$ cat config.mk
export PLATFORM = asap7
export DESIGN_NAME = noc_input_stage
export DESIGN_NICKNAME = d
export VERILOG_FILES = /design/src/rtl/noc_input_stage.sv
export SDC_FILE = /design/constraint.sdc
export NUM_CORES = 1
export LEC_CHECK = 0
export BUFFER_PORTS_ARGS = -buffer_cell BUFx2_ASAP7_75t_R
export CAP_MARGIN = 10
export CELL_PAD_IN_SITES_DETAIL_PLACEMENT = 0
export CELL_PAD_IN_SITES_GLOBAL_PLACEMENT = 1
export CORE_ASPECT_RATIO = 2
export CORE_UTILIZATION = 47
export CORNER = BC
export DETAILED_ROUTE_END_ITERATION = 10
export PLACE_DENSITY = 0.88
export REMOVE_ABC_BUFFERS = 1
export SLEW_MARGIN = 5
export SYNTH_ARGS = -nofsm -noshare
export SYNTH_HDL_FRONTEND = slang
export SYNTH_SLANG_ARGS = --single-unit
$ cat constraint.sdc
# times in ps, capacitances in fF
create_clock -name clk -period 470 [get_ports clk]
set_input_delay 70.5 -clock clk [delete_from_list [all_inputs] [get_ports clk]]
set_output_delay 70.5 -clock clk [all_outputs]
set_load 1 [all_outputs]
$ cat src/rtl/noc_input_stage.sv
// ---------------------------------------------------------------------------
// noc_input_stage
//
// Router input stage: buffers flits from one input link in one FIFO per
// virtual channel, computes XY routes from head flits, keeps a wormhole route
// lock per VC until the tail flit leaves, and presents one flit per cycle on
// one of the four output-side request lanes (own direction excluded).
//
// Ports:
//   clk          clock
//   arst         asynchronous reset, active-high
//   fin_req_i    flit from link (valid, vc_id, fdata)
//   fin_resp_o   ready back to link (combinational on the addressed VC's full)
//   fout_req_o   one request lane per output stage; at most one lane valid
//   fout_resp_i  ready from each output stage
//   err_o        one-cycle pulse for each dropped flit
//   err_cnt_o    saturating count of dropped flits (only with the macro below)
//
// Build option:
//   RAVENOC_IN_ERR_CNT_EN  adds err_cnt_o[15:0] and its saturating counter.
//
// Flit layout (MSB first): type[1:0] | x_dest | y_dest | pkt_size | payload.
// ---------------------------------------------------------------------------
package noc_input_stage_pkg;
  localparam int NUM_VC = 2;
  localparam int VC_W   = 1;
  localparam int XW     = 2;
  localparam int YW     = 2;
  localparam int SZW    = 3;
  localparam int PLW    = 25;
  localparam int FLIT_W = 2 + XW + YW + SZW + PLW;

  localparam int TYPE_LSB = FLIT_W - 2;
  localparam int X_LSB    = TYPE_LSB - XW;
  localparam int Y_LSB    = X_LSB - YW;
  localparam int SZ_LSB   = Y_LSB - SZW;

  // Highest VC index wins arbitration when set, lowest otherwise.
  localparam logic H_PRIORITY = 1'b1;

  localparam logic [SZW-1:0] MIN_SIZE_FLIT = '0;

  localparam logic [2:0] NORTH_DIR = 3'd0;
  localparam logic [2:0] SOUTH_DIR = 3'd1;
  localparam logic [2:0] WEST_DIR  = 3'd2;
  localparam logic [2:0] EAST_DIR  = 3'd3;
  localparam logic [2:0] LOCAL_DIR = 3'd4;

  typedef enum logic [1:0] {
    HEAD_FLIT = 2'b00,
    BODY_FLIT = 2'b01,
    TAIL_FLIT = 2'b10
  } flit_type_e;

  typedef struct packed {
    flit_type_e       ftype;
    logic [XW-1:0]    x_dest;
    logic [YW-1:0]    y_dest;
    logic [SZW-1:0]   pkt_size;
    logic [PLW-1:0]   payload;
  } s_head_flit_t;

  typedef struct packed {
    logic              valid;
    logic [VC_W-1:0]   vc_id;
    logic [FLIT_W-1:0] fdata;
  } s_flit_req_t;

  typedef struct packed {
    logic ready;
  } s_flit_resp_t;
endpackage

// VC FSM states:
//   ST_HEAD | FIFO head must be a head flit; route is computed from it
//   ST_BODY | packet in flight; flits follow the locked route_q of the VC
module noc_input_stage
  import noc_input_stage_pkg::*;
#(
  parameter int ROUTER_X_ID = 0,
  parameter int ROUTER_Y_ID = 0,
  parameter int IN_PORT     = 0,
  parameter int FIFO_DEPTH  = 4
) (
  input  logic               clk,
  input  logic               arst,
  input  s_flit_req_t        fin_req_i,
  output s_flit_resp_t       fin_resp_o,
  output s_flit_req_t [3:0]  fout_req_o,
  input  s_flit_resp_t [3:0] fout_resp_i,
  output logic               err_o
`ifdef RAVENOC_IN_ERR_CNT_EN
  ,
  output logic [15:0]        err_cnt_o
`endif
);

  localparam int AW = $clog2(FIFO_DEPTH);
  localparam int PW = AW + 1;

  localparam logic [XW-1:0] MY_X   = XW'(ROUTER_X_ID);
  localparam logic [YW-1:0] MY_Y   = YW'(ROUTER_Y_ID);
  localparam logic [2:0]    IN_DIR = 3'(IN_PORT);

  typedef enum logic {ST_HEAD, ST_BODY} state_e;

  logic [FLIT_W-1:0] mem_q [NUM_VC][FIFO_DEPTH];
  logic [PW-1:0]     wr_ptr_q [NUM_VC];
  logic [PW-1:0]     wr_ptr_d [NUM_VC];
  logic [PW-1:0]     rd_ptr_q [NUM_VC];
  logic [PW-1:0]     rd_ptr_d [NUM_VC];
  state_e            state_q  [NUM_VC];
  state_e            state_d  [NUM_VC];
  logic [1:0]        route_q  [NUM_VC];
  logic [1:0]        route_d  [NUM_VC];
  logic              err_q, err_d;

  logic [NUM_VC-1:0] full, empty;
  logic              wr_en;
  logic              sel_valid;
  logic [VC_W-1:0]   sel_vc;
  logic [FLIT_W-1:0] head_data;
  flit_type_e        hd_type;
  logic [2:0]        hd_dir;
  logic [1:0]        hd_lane;
  logic              present, drop, accept, pop;
  logic [1:0]        out_lane;

  function automatic logic [2:0] xy_dir(input logic [XW-1:0] xd,
                                        input logic [YW-1:0] yd);
    if (xd > MY_X)      return EAST_DIR;
    else if (xd < MY_X) return WEST_DIR;
    else if (yd > MY_Y) return SOUTH_DIR;
    else if (yd < MY_Y) return NORTH_DIR;
    else                return LOCAL_DIR;
  endfunction

  // Own direction has no lane, so directions above it shift down by one.
  function automatic logic [1:0] lane_of(input logic [2:0] dir);
    if (dir < IN_DIR) return dir[1:0];
    else              return 2'(dir - 3'd1);
  endfunction

  always_comb begin
    for (int v = 0; v < NUM_VC; v++) begin
      full[v]  = (wr_ptr_q[v][PW-1] != rd_ptr_q[v][PW-1]) &&
                 (wr_ptr_q[v][AW-1:0] == rd_ptr_q[v][AW-1:0]);
      empty[v] = (wr_ptr_q[v] == rd_ptr_q[v]);
    end
  end

  // Ready is held low while in reset so nothing is accepted then.
  always_comb begin
    fin_resp_o       = '0;
    fin_resp_o.ready = !arst && !full[fin_req_i.vc_id];
  end

  assign wr_en = fin_req_i.valid && fin_resp_o.ready;

  always_comb begin
    sel_valid = 1'b0;
    sel_vc    = '0;
    for (int v = 0; v < NUM_VC; v++) begin
      if (!empty[v] && (H_PRIORITY || !sel_valid)) begin
        sel_valid = 1'b1;
        sel_vc    = VC_W'(v);
      end
    end
  end

  assign head_data = mem_q[sel_vc][rd_ptr_q[sel_vc][AW-1:0]];
  assign hd_type   = flit_type_e'(head_data[TYPE_LSB +: 2]);
  assign hd_dir    = xy_dir(head_data[X_LSB +: XW], head_data[Y_LSB +: YW]);
  assign hd_lane   = lane_of(hd_dir);

  always_comb begin
    present  = 1'b0;
    drop     = 1'b0;
    out_lane = '0;
    if (sel_valid) begin
      if (state_q[sel_vc] == ST_HEAD) begin
        if (hd_type != HEAD_FLIT || hd_dir == IN_DIR) begin
          drop = 1'b1;
        end else begin
          present  = 1'b1;
          out_lane = hd_lane;
        end
      end else begin
        present  = 1'b1;
        out_lane = route_q[sel_vc];
      end
    end
    accept = present && fout_resp_i[out_lane].ready;
    pop    = accept || drop;

    fout_req_o = '0;
    if (present) begin
      fout_req_o[out_lane].valid = 1'b1;
      fout_req_o[out_lane].vc_id = sel_vc;
      fout_req_o[out_lane].fdata = head_data;
    end
  end

  always_comb begin
    for (int v = 0; v < NUM_VC; v++) begin
      wr_ptr_d[v] = wr_ptr_q[v];
      rd_ptr_d[v] = rd_ptr_q[v];
      state_d[v]  = state_q[v];
      route_d[v]  = route_q[v];
    end
    if (wr_en) begin
      wr_ptr_d[fin_req_i.vc_id] = wr_ptr_q[fin_req_i.vc_id] + PW'(1);
    end
    if (pop) begin
      rd_ptr_d[sel_vc] = rd_ptr_q[sel_vc] + PW'(1);
    end
    if (accept) begin
      if (state_q[sel_vc] == ST_HEAD) begin
        if (head_data[SZ_LSB +: SZW] != MIN_SIZE_FLIT) begin
          state_d[sel_vc] = ST_BODY;
          route_d[sel_vc] = out_lane;
        end
      end else if (hd_type == TAIL_FLIT) begin
        state_d[sel_vc] = ST_HEAD;
      end
    end
    err_d = drop;
  end

  // Storage carries no reset; pointer reset alone empties every FIFO.
  always_ff @(posedge clk) begin
    if (wr_en) begin
      mem_q[fin_req_i.vc_id][wr_ptr_q[fin_req_i.vc_id][AW-1:0]] <= fin_req_i.fdata;
    end
  end

  always_ff @(posedge clk or posedge arst) begin
    if (arst) begin
      for (int v = 0; v < NUM_VC; v++) begin
        wr_ptr_q[v] <= '0;
        rd_ptr_q[v] <= '0;
        state_q[v]  <= ST_HEAD;
        route_q[v]  <= '0;
      end
      err_q <= 1'b0;
    end else begin
      for (int v = 0; v < NUM_VC; v++) begin
        wr_ptr_q[v] <= wr_ptr_d[v];
        rd_ptr_q[v] <= rd_ptr_d[v];
        state_q[v]  <= state_d[v];
        route_q[v]  <= route_d[v];
      end
      err_q <= err_d;
    end
  end

  assign err_o = err_q;

`ifdef RAVENOC_IN_ERR_CNT_EN
  logic [15:0] err_cnt_q, err_cnt_d;

  always_comb begin
    err_cnt_d = err_cnt_q;
    if (drop && err_cnt_q != 16'hFFFF) begin
      err_cnt_d = err_cnt_q + 16'd1;
    end
  end

  always_ff @(posedge clk or posedge arst) begin
    if (arst) err_cnt_q <= '0;
    else      err_cnt_q <= err_cnt_d;
  end

  assign err_cnt_o = err_cnt_q;
`endif

endmodule

==> metrics.txt, run 1 <==
DIE WIDTH=17.0 um; Fin Hold WS=24.8 ps; Clock Pin Slew Worst Setup and Hold Paths=18 ps; endpoint type of the worst setup path=output pin; Maximum Capacitance Violations=0; Final min period=459 ps; Worst EP required=400 ps; detailed-placement wirelength estimate=3250 um; Post-Syn Area=211 um2; Rel. slew slack=52.6%; number of antenna repair diodes=0; M3 wirelength from detailed routing=2450 um; maximum number of pins on one net before global-route repair=69; most numerous cell types in the synthesized netlist=AO21x1 (391), NOR2x1 (358), DFFHQNx1 (272); Worst Setup Slack, final=10.9 ps; TritonRoute pass-1 iters=4; type of the setup path with the least slack=reg2out; WL M2=1750 um; setup skew after layout=8.05 ps; top-count cell post-synth=AO21x1; number of top-level design ports=188; portion of the clock cycle consumed by the worst path in the final layout=97.7%; DR vias/cell=7.02; share of synthesized flip-flops with an asynchronous set or reset=6.53%; GRT overflow=0; FF-to-FF path depth=11; # setup viols final=0; standard-cell rows=110; transition time at the pin with the least slew margin=152 ps; Die Height=32.0 um; FMAX=2180 MHz; area of the die=543 um2; area added between synthesis and finish=10.9%; via count of the first global-routing pass=13700; Post-Syn Instances=1689; Max Fanout on Critical Path=17; Port Buffers=187; antenna violation net count after detailed routing=0; share of the synthesized area in the top cell type=37.6%; placeable core area=443 um2; CTS tree=built; result of the run=finished, final reports clean; leading register cell type out of synthesis=DFFHQNx1; NumNets Final=1874; last weighted congestion value of the routability-driven placer=0.571; setup repair after global routing missed its margin=yes; Final Max Slew Viols=0; Remaining DRCs=0; clock latency on the worst-skew pair=65 ps; cell accounting for the most synthesized area=DFFHQNx1; violation count after the first detailed-routing iteration=256; post-synth cell types=32; Final Hold Viols=0; mean routed wirelength per cell=2.29 um; layout filler cell count=2234; overall via count from detail_route=14500; flip-flop and latch count after synthesis=291; post-place setup slack=51.3 ps; fraction of the yosys area taken by sequential cells=41.0%; number of clock buffers inserted by TritonCTS=15; type of the most critical hold path=in2async; fraction of layout instances using a drive strength above 1=36.1%; Root Buffer=BUFx8; deepest level of the CTS H-tree=1; cts-stage hold buffer count=0; total number of yosys warnings=1; startpoint type of the worst setup path=flip-flop; total routed wirelength=4720 um; fraction of the core area covered by cells at the end of the flow=52.9%; gr usage total=10.2%; top cells by area in the synthesized netlist=DFFHQNx1 (38%), AO21x1 (16%), NOR2x1 (15%); maximum root-to-sink buffer count=3; arrival time of data at the critical path endpoint=389 ps; clk sink count=291; initial cell density of the core=47.7%; wire length of the first global-routing pass=7220 um; routed wire length on M4=411 um; average instance area after synthesis=0.125 um2
[timing repair]
action | 4_1_cts | 5_1_grt
endpoints found under the setup margin | 91 | 60
gates resized for setup | 5 | 2
setup buffers | 1 | 5
pin swaps | 1 | 0
[stage by stage]
stage / std cells / instance area [um2] / setup TNS, ps
after global routing: 2060 / 234 / -10.3
after detailed placement: 2029 / 227 / 0
after global placement: 2029 / 227 / 0
after floorplan: 1579 / 202 / -22114
final: 2060 / 234 / 0
after CTS: 2055 / 233 / 0
[kinds of logic after synthesis]
kind of cell	share of synthesized area, %
other	0.0207
AO/OA/AOI/OAI	22.1
XOR/XNOR	1.42
flip-flops	41.0
AND/OR/NAND/NOR	30.4
buffers and inverters	5.07
[cell type report]
type	count	area (um2)	area share (%)
clock inverters	3	0.773	0.330
clock buffers	22	5.50	2.35
repair buffers	236	18.6	7.96
inverters	26	1.20	0.511
well taps	220	6.42	2.74
flip-flops and latches	291	86.5	37.0
multi-input cells	1243	114	48.8
tie cells	19	0.831	0.355
[worst paths after layout]
path / end / slack [ps] / startpoint
max: fout_req_o[21] / 11 / rd_ptr_q[0]$_DFFE_PP0P_
min: wr_ptr_q[4]$_DFFE_PP0P_ / 25 / arst
max reg2reg: state_q[1]$_DFFE_PP0P_ / 83 / wr_ptr_q[1]$_DFFE_PP0P_
min reg2reg: rd_ptr_q[5]$_DFFE_PP0P_ / 41 / rd_ptr_q[5]$_DFFE_PP0P_
max in group asynchronous: rd_ptr_q[2]$_DFFE_PP0P_ / 428 / arst
min in group clk: mem_q[0][87]$_DFFE_PP_ / 26 / fin_req_i[19]
[state kept, by name, indices dropped and copies added (netlist names)]
| signal | count |
|---|---|
| rd_ptr_q | 6 |
| mem_q | 272 |
| state_q | 2 |
| err_o | 1 |
| wr_ptr_q | 6 |
| route_q | 4 |
[layer usage]
layer | track usage (%) | share of wire, %
M3 | 22.9 | 52
M7 | 0 | 0
M6 | 0 | 0
M4 | 1.92 | 8.7
M2 | 22.6 | 37
M5 | 1.86 | 2.2
[worst max-delay path, cell delays in order (launching register included)]
cell and delay [ps]:
DFFASRHQNx1 50, BUFx4f 26, INVx1 16, BUFx3 24
AO21x1 20, AND3x1 21, OA21x2 21, OAI21x1 13
AO21x1 18, AND2x2 17, NAND3x1 13, BUFx3 32
NOR2x1 17, BUFx2 17
[cell usage in the layout (no fill, tap or decap), types with 2 or more instances in the layout]
| cell | instances |
|---|---|
| XNOR2x1 | 7 |
| OA211x2 | 57 |
| AO22x2 | 3 |
| BUFx2 | 190 |
| BUFx6f | 11 |
| AO21x2 | 2 |
| INVx1 | 24 |
| XOR2x2 | 2 |
| AO21x1 | 390 |
| AOI21x1 | 11 |
| XNOR2x2 | 9 |
| AND4x1 | 4 |
| NAND2x1 | 17 |
| OR2x2 | 63 |
| NAND3x1 | 2 |
| OAI21x1 | 2 |
| BUFx3 | 36 |
| DFFHQNx1 | 272 |
| BUFx16f | 12 |
| TIEHIx1 | 19 |
| AND2x2 | 215 |
| OA21x2 | 34 |
| AND3x1 | 26 |
| AND3x2 | 5 |
| NOR2x1 | 355 |
| BUFx4f | 3 |
| DFFASRHQNx1 | 19 |
| BUFx8 | 3 |
| NOR2x2 | 4 |
| OR3x1 | 26 |
| AND4x2 | 4 |
Power of run 1 is left out: the tool's default activity adds up to more than one toggle a clock period on the data nets, which glitch-free logic cannot reach.
==> run 2: changes to the inputs <==
--- a/config.mk
+++ b/config.mk
@@ -5,15 +5,14 @@
 export SDC_FILE = /design/constraint.sdc
 export NUM_CORES = 1
 export LEC_CHECK = 0
-export BUFFER_PORTS_ARGS = -buffer_cell BUFx2_ASAP7_75t_R
 export CAP_MARGIN = 10
 export CELL_PAD_IN_SITES_DETAIL_PLACEMENT = 0
 export CELL_PAD_IN_SITES_GLOBAL_PLACEMENT = 1
-export CORE_ASPECT_RATIO = 2
-export CORE_UTILIZATION = 47
+export CORE_UTILIZATION = 50
 export CORNER = BC
 export DETAILED_ROUTE_END_ITERATION = 10
-export PLACE_DENSITY = 0.88
+export DONT_BUFFER_PORTS = 1
+export PLACE_DENSITY = 0.87
 export REMOVE_ABC_BUFFERS = 1
 export SLEW_MARGIN = 5
 export SYNTH_ARGS = -nofsm -noshare
==> constraint.sdc (replaced) <==
# times in ps, capacitances in fF
create_clock -name clk -period 470 [get_ports clk]
set_input_delay 70.5 -clock clk [delete_from_list [all_inputs] [get_ports clk]]
set_output_delay 70.5 -clock clk [all_outputs]
set_load 5 [all_outputs]
==> run 2 against run 1 <==
Against the previous run:
- clock skew down 2.5 ps
- first-iteration DRC count up 5.5%
- cell count down 3.9%
- hold slack worse by 20 ps
- die area down 6.4%
- wire length up 0.83%
- non-clock buffer count down 50
- fmax down 0.30%
- utilization up 3.1 points
- count of clock-buffer cells in the layout up 38
- register-to-register slack better by 11 ps
- critical path type unchanged
- critical endpoint is now fout_req_o[9]
- largest cell class unchanged
==> metrics.txt, run 2 (synthesis gave the netlist of run 1 again) <==
standard-cell rows=75; type of the setup path with the least slack=reg2out; number of clock buffers inserted by TritonCTS=35; maximum root-to-sink buffer count=3; initial cell density of the core=50.9%; TritonRoute pass-1 iters=3; Largest register FFs=272; Final Hold Viols=0; layout filler cell count=2189; result of the run=finished, final reports clean; clock latency on the worst-skew pair=71 ps; antenna violation net count after detailed routing=0; clk sink count=291; Final Max Slew Viols=0; deepest level of the CTS H-tree=2; overall via count from detail_route=14800; CTS tree=built; Clock Pin Slew Worst Setup and Hold Paths=12 ps; wire length of the first global-routing pass=7010 um; setup skew after layout=5.50 ps; Max Fanout on Critical Path=8; endpoint type of the worst setup path=output pin; number of antenna repair diodes=0; mean routed wirelength per cell=2.41 um; most common library cell in the layout ignoring fill and taps=AO21x1; Final min period=461 ps; number of placed cells counting well taps=1820; gr usage total=10.7%; DR vias/cell=7.50; Remaining DRCs=0; via count of the first global-routing pass=13100; Die Height=22.5 um; number of top-level design ports=188; FMAX=2170 MHz; Maximum Capacitance Violations=0; # setup viols final=0; detailed-placement wirelength estimate=2950 um; commonest non-fill, non-tap cells in the layout=AO21x1 (389), NOR2x1 (355), DFFHQNx1 (272); maximum number of pins on one net before global-route repair=44; area of the die=508 um2; Rel. slew slack=50.4%; non-filler cells in the finished layout=1979; NumNets Final=1846; fraction of layout instances using a drive strength above 1=36.0%; GRT overflow=0; type of the most critical hold path=in2reg; Root Buffer=BUFx4; portion of the clock cycle consumed by the worst path in the final layout=98.0%; area added between synthesis and finish=10.0%; startpoint type of the worst setup path=flip-flop; arrival time of data at the critical path endpoint=390 ps; transition time at the pin with the least slew margin=159 ps; Port Buffers=0; violation count after the first detailed-routing iteration=270; placeable core area=414 um2; last weighted congestion value of the routability-driven placer=0.562; Worst EP required=400 ps; total routed wirelength=4760 um; DIE WIDTH=22.5 um
==> run 2: cell types whose count changed in the layout (fill, tap and decap cells not counted), sizes merged <==
cell,delta
AND3,+1
BUF,-12
CKINVDC,-2
INV,+2
==> run 2: path summary, 6_finish.rpt <==
check	from	endpoint	slack [ps]	depth (start not counted)
worst min register to register	route_q[1]$_DFFE_PP0P_	route_q[1]$_DFFE_PP0P_	40	1
min in group asynchronous	arst	route_q[3]$_DFFE_PP0P_	7	2
worst max-delay path	wr_ptr_q[1]$_DFFE_PP0P_	fout_req_o[9]	9	12
worst min-delay path	fin_req_i[24]	mem_q[0][58]$_DFFE_PP_	5	1
max in group asynchronous	arst	wr_ptr_q[0]$_DFFE_PP0P_	447	2
worst max register to register	wr_ptr_q[1]$_DFFE_PP0P_	state_q[1]$_DFFE_PP0P_	95	13
==> run 2: timing repair <==
item,4_1_cts,5_1_grt
setup buffers,8,16
endpoints found under the hold margin,126,86
endpoints found under the setup margin,108,76
gates resized for setup,8,14
hold buffers,45,24
cloned,0,4
pin swaps,4,7
==> run 2: stage by stage <==
| step | utilization (%) | hold WS (ps) | worst slack [ps] | TNS (ps) | instance area, um2 |
|---|---|---|---|---|---|
| after floorplan | - | 37.3 | -202 | -24134 | 202 |
| after global placement | 52.0 | 38.9 | 41.5 | 0 | 215 |
| after detailed placement | 52.0 | 39.8 | 32.4 | 0 | 215 |
| after CTS | 55.0 | 0.00820 | 0.202 | 0 | 228 |
| after global routing | 56.0 | 0.636 | -1.48 | -9.10 | 232 |
| final | 56.0 | 5.13 | 9.49 | 0 | 232 |
==> run 2: worst max-delay path, stage by stage, from the launching register on <==
cell         delay (ps)
DFFASRHQNx1          48
XNOR2x2              36
NAND3x2              22
BUFx3                19
AOI21x1              13
OA211x2              32
AO22x2               25
AO21x1               16
AND2x2               18
NAND3x2              25
BUFx6f               21
NOR2x1               13
BUFx3                18
==> run 2: final cells by class <==
| cell class | instances | area [um2] | area share, % |
|---|---|---|---|
| inverters | 26 | 1.25 | 0.540 |
| clock inverters | 2 | 0.175 | 0.0754 |
| well taps | 150 | 4.37 | 1.88 |
| flip-flops and latches | 291 | 86.5 | 37.3 |
| repair buffers | 186 | 16.2 | 6.99 |
| clock buffers | 60 | 8.24 | 3.55 |
| tie cells | 19 | 0.831 | 0.358 |
| multi-input cells | 1244 | 114 | 49.3 |
| repair inverters | 1 | 0.0729 | 0.0314 |
==> run 2: layer usage <==
metal | global-route usage [%] | vias to the layer above | part of all wire [%] | wire length (um)
M1 | - | 5779 | - | -
M2 | 26.1 | 7967 | 40 | 1900
M3 | 20.7 | 933 | 46 | 2180
M4 | 3.05 | 164 | 11 | 532
M5 | 2.54 | 2 | 3.0 | 145
M6 | 0 | 0 | 0.063 | 3
M7 | 0 | - | 0 | 0
Power of run 2 is left out for the same reason.
==> run 3: changes to the inputs <==
--- a/config.mk
+++ b/config.mk
@@ -6,13 +6,13 @@
 export NUM_CORES = 1
 export LEC_CHECK = 0
 export CAP_MARGIN = 10
-export CELL_PAD_IN_SITES_DETAIL_PLACEMENT = 0
-export CELL_PAD_IN_SITES_GLOBAL_PLACEMENT = 1
-export CORE_UTILIZATION = 50
+export CELL_PAD_IN_SITES_DETAIL_PLACEMENT = 2
+export CELL_PAD_IN_SITES_GLOBAL_PLACEMENT = 2
+export CORE_UTILIZATION = 41
 export CORNER = BC
 export DETAILED_ROUTE_END_ITERATION = 10
 export DONT_BUFFER_PORTS = 1
-export PLACE_DENSITY = 0.87
+export PLACE_DENSITY = 0.86
 export REMOVE_ABC_BUFFERS = 1
 export SLEW_MARGIN = 5
 export SYNTH_ARGS = -nofsm -noshare
==> constraint.sdc (replaced) <==
# times in ps, capacitances in fF
create_clock -name clk -period 470 [get_ports clk]
set_input_delay 0 -clock clk [delete_from_list [all_inputs] [get_ports clk]]
set_output_delay 0 -clock clk [all_outputs]
set_load 5 [all_outputs]
==> run 3 against run 2 <==
Against the previous run:
- critical path depth down 2
- register-to-register slack lost 55 ps
- via count rose by 8.6%
- hold slack worse by 5.0 ps
- cell area is 5.3% higher
- die area increased by 20%
- fmax grew 1.8%
- non-clock buffer count rose by 178
- sequential share of layout area down 1.9 points
- clock skew is 1.5 ps higher
- wire length is 25% higher
- first-iteration DRC count up 4.1%
- critical path type unchanged
- highest routed layer is now M5
==> metrics.txt, run 3 (synthesis gave the netlist of run 1 again) <==
overall via count from detail_route=16100; number of top-level design ports=188; clk sink count=291; FMAX=2210 MHz; deepest level of the CTS H-tree=1; setup repair after global routing missed its margin=no; fraction of layout instances using a drive strength above 1=40.4%; area added between synthesis and finish=15.8%; Final Max Slew Viols=0; DR vias/cell=7.54; type of the most critical hold path=in2reg; antenna violation net count after detailed routing=0; # setup viols final=0; endpoint type of the worst setup path=output pin; Largest register FFs=272; Final Hold Viols=0; transition time at the pin with the least slew margin=144 ps; standard-cell rows=83; wire length of the first global-routing pass=9040 um; Remaining DRCs=0; CTS tree=built; via count of the first global-routing pass=16200; GRT overflow=0; Clock Pin Slew Worst Setup and Hold Paths=21 ps; last weighted congestion value of the routability-driven placer=0.551; Port Buffers=0; setup skew after layout=7.02 ps; most common library cell in the layout ignoring fill and taps=AO21x1; NumNets Final=2004; Rel. slew slack=55.1%; number of clock buffers inserted by TritonCTS=17; detailed-placement wirelength estimate=3450 um; Root Buffer=BUFx8; number of antenna repair diodes=0; TritonRoute pass-1 iters=3; startpoint type of the worst setup path=flip-flop; portion of the clock cycle consumed by the worst path in the final layout=96.3%; Worst EP required=470 ps; clock latency on the worst-skew pair=68 ps; result of the run=finished, final reports clean; gr usage total=11.5%; total routed wirelength=5960 um; initial cell density of the core=41.6%; Die Height=24.7 um; number of buffers inserted to repair setup after CTS=0; violation count after the first detailed-routing iteration=281; Max Fanout on Critical Path=21; DIE WIDTH=24.7 um; maximum root-to-sink buffer count=3; layout filler cell count=3246; type of the setup path with the least slack=reg2out; Maximum Capacitance Violations=0; multi-input logic area=114 um2; Final min period=453 ps; area of the die=609 um2; Fin Hold WS=0.152 ps; arrival time of data at the critical path endpoint=453 ps; commonest non-fill, non-tap cells in the layout=AO21x1 (391), NOR2x1 (355), BUFx2 (281); maximum number of pins on one net before global-route repair=59; mean routed wirelength per cell=2.79 um; combined flip-flop and latch cell area=86.5 um2; placeable core area=507 um2
[run 3: cell count changes in the layout (fill, tap and decap cells not counted), moves of 2 or more]
| cell | previous run | this run |
|---|---|---|
| BUFx8 | 32 | 3 |
| AO21x1 | 389 | 391 |
| BUFx3 | 101 | 72 |
| BUFx2 | 84 | 281 |
| CKINVDCx5p33 | 0 | 2 |
| BUFx4f | 8 | 0 |
| BUFx16f | 0 | 14 |
| BUFx4 | 7 | 0 |
| BUFx24 | 0 | 4 |
| AO21x2 | 3 | 1 |
[run 3: repair_timing]
| item | in CTS | in global routing |
|---|---|---|
| hold endpoints to repair | 308 | 0 |
| setup endpoints to repair | 0 | 29 |
| hold buffers | 281 | 0 |
| resized for setup | 0 | 2 |
[run 3: critical path, stage by stage (launching register included)]
cell	delay (ps)
DFFASRHQNx1	58
XNOR2x1	32
NAND3x2	22
AO21x1	43
OA211x2	46
AO22x2	26
AO21x1	16
AND2x2	18
NAND3x1	13
INVx1	53
AND2x2	43
[run 3: layout make-up]
cell class / count / area share, %
multi-input cells: 1243 / 46.6
inverters: 26 / 0.495
clock inverters: 7 / 0.567
clock buffers: 23 / 2.96
well taps: 166 / 1.98
repair buffers: 364 / 11.6
flip-flops and latches: 291 / 35.4
tie cells: 19 / 0.340
[run 3: metal layers]
metal  wire length (um)  vias to the layer above  global-route usage [%]
M7                    0                        -                       0
M6                    0                        0                       0
M5                  140                        0                    1.74
M4                  400                      148                    1.64
M3                 3070                      752                    25.7
M2                 2350                     9146                    26.2
M1                    -                     6081                       -
[run 3: path summary, 6_finish.rpt]
check | start | end | slack, ps | cells after the start
setup / recovery | wr_ptr_q[0]$_DFFE_PP0P_ | fout_req_o[3] | 17 | 10
hold / removal | fin_req_i[22] | mem_q[0][22]$_DFFE_PP_ | 0.2 | 6
setup reg to reg | wr_ptr_q[0]$_DFFE_PP0P_ | rd_ptr_q[3]$_DFFE_PP0P_ | 40 | 18
hold reg to reg | route_q[3]$_DFFE_PP0P_ | route_q[3]$_DFFE_PP0P_ | 42 | 1
max in group asynchronous | arst | err_o$_DFF_PP0_ | 406 | 9
min in group asynchronous | arst | rd_ptr_q[2]$_DFFE_PP0P_ | 17 | 8
[run 3: metrics by stage]
step / setup TNS (ps) / std cells / setup slack, ps / util, % / cell area, um2
5_1_grt: 0 / 2139 / 0.110 / 48.2 / 244
2_1_floorplan: -14330 / 1579 / -154 / - / 202
3_3_place_gp: 0 / 1828 / 72.4 / 42.5 / 215
3_5_place_dp: 0 / 1828 / 65.9 / 42.5 / 215
6_report: 0 / 2139 / 17.5 / 48.2 / 244
4_1_cts: 0 / 2139 / 7.49 / 48.2 / 244
Power of run 3 is left out for the same reason.
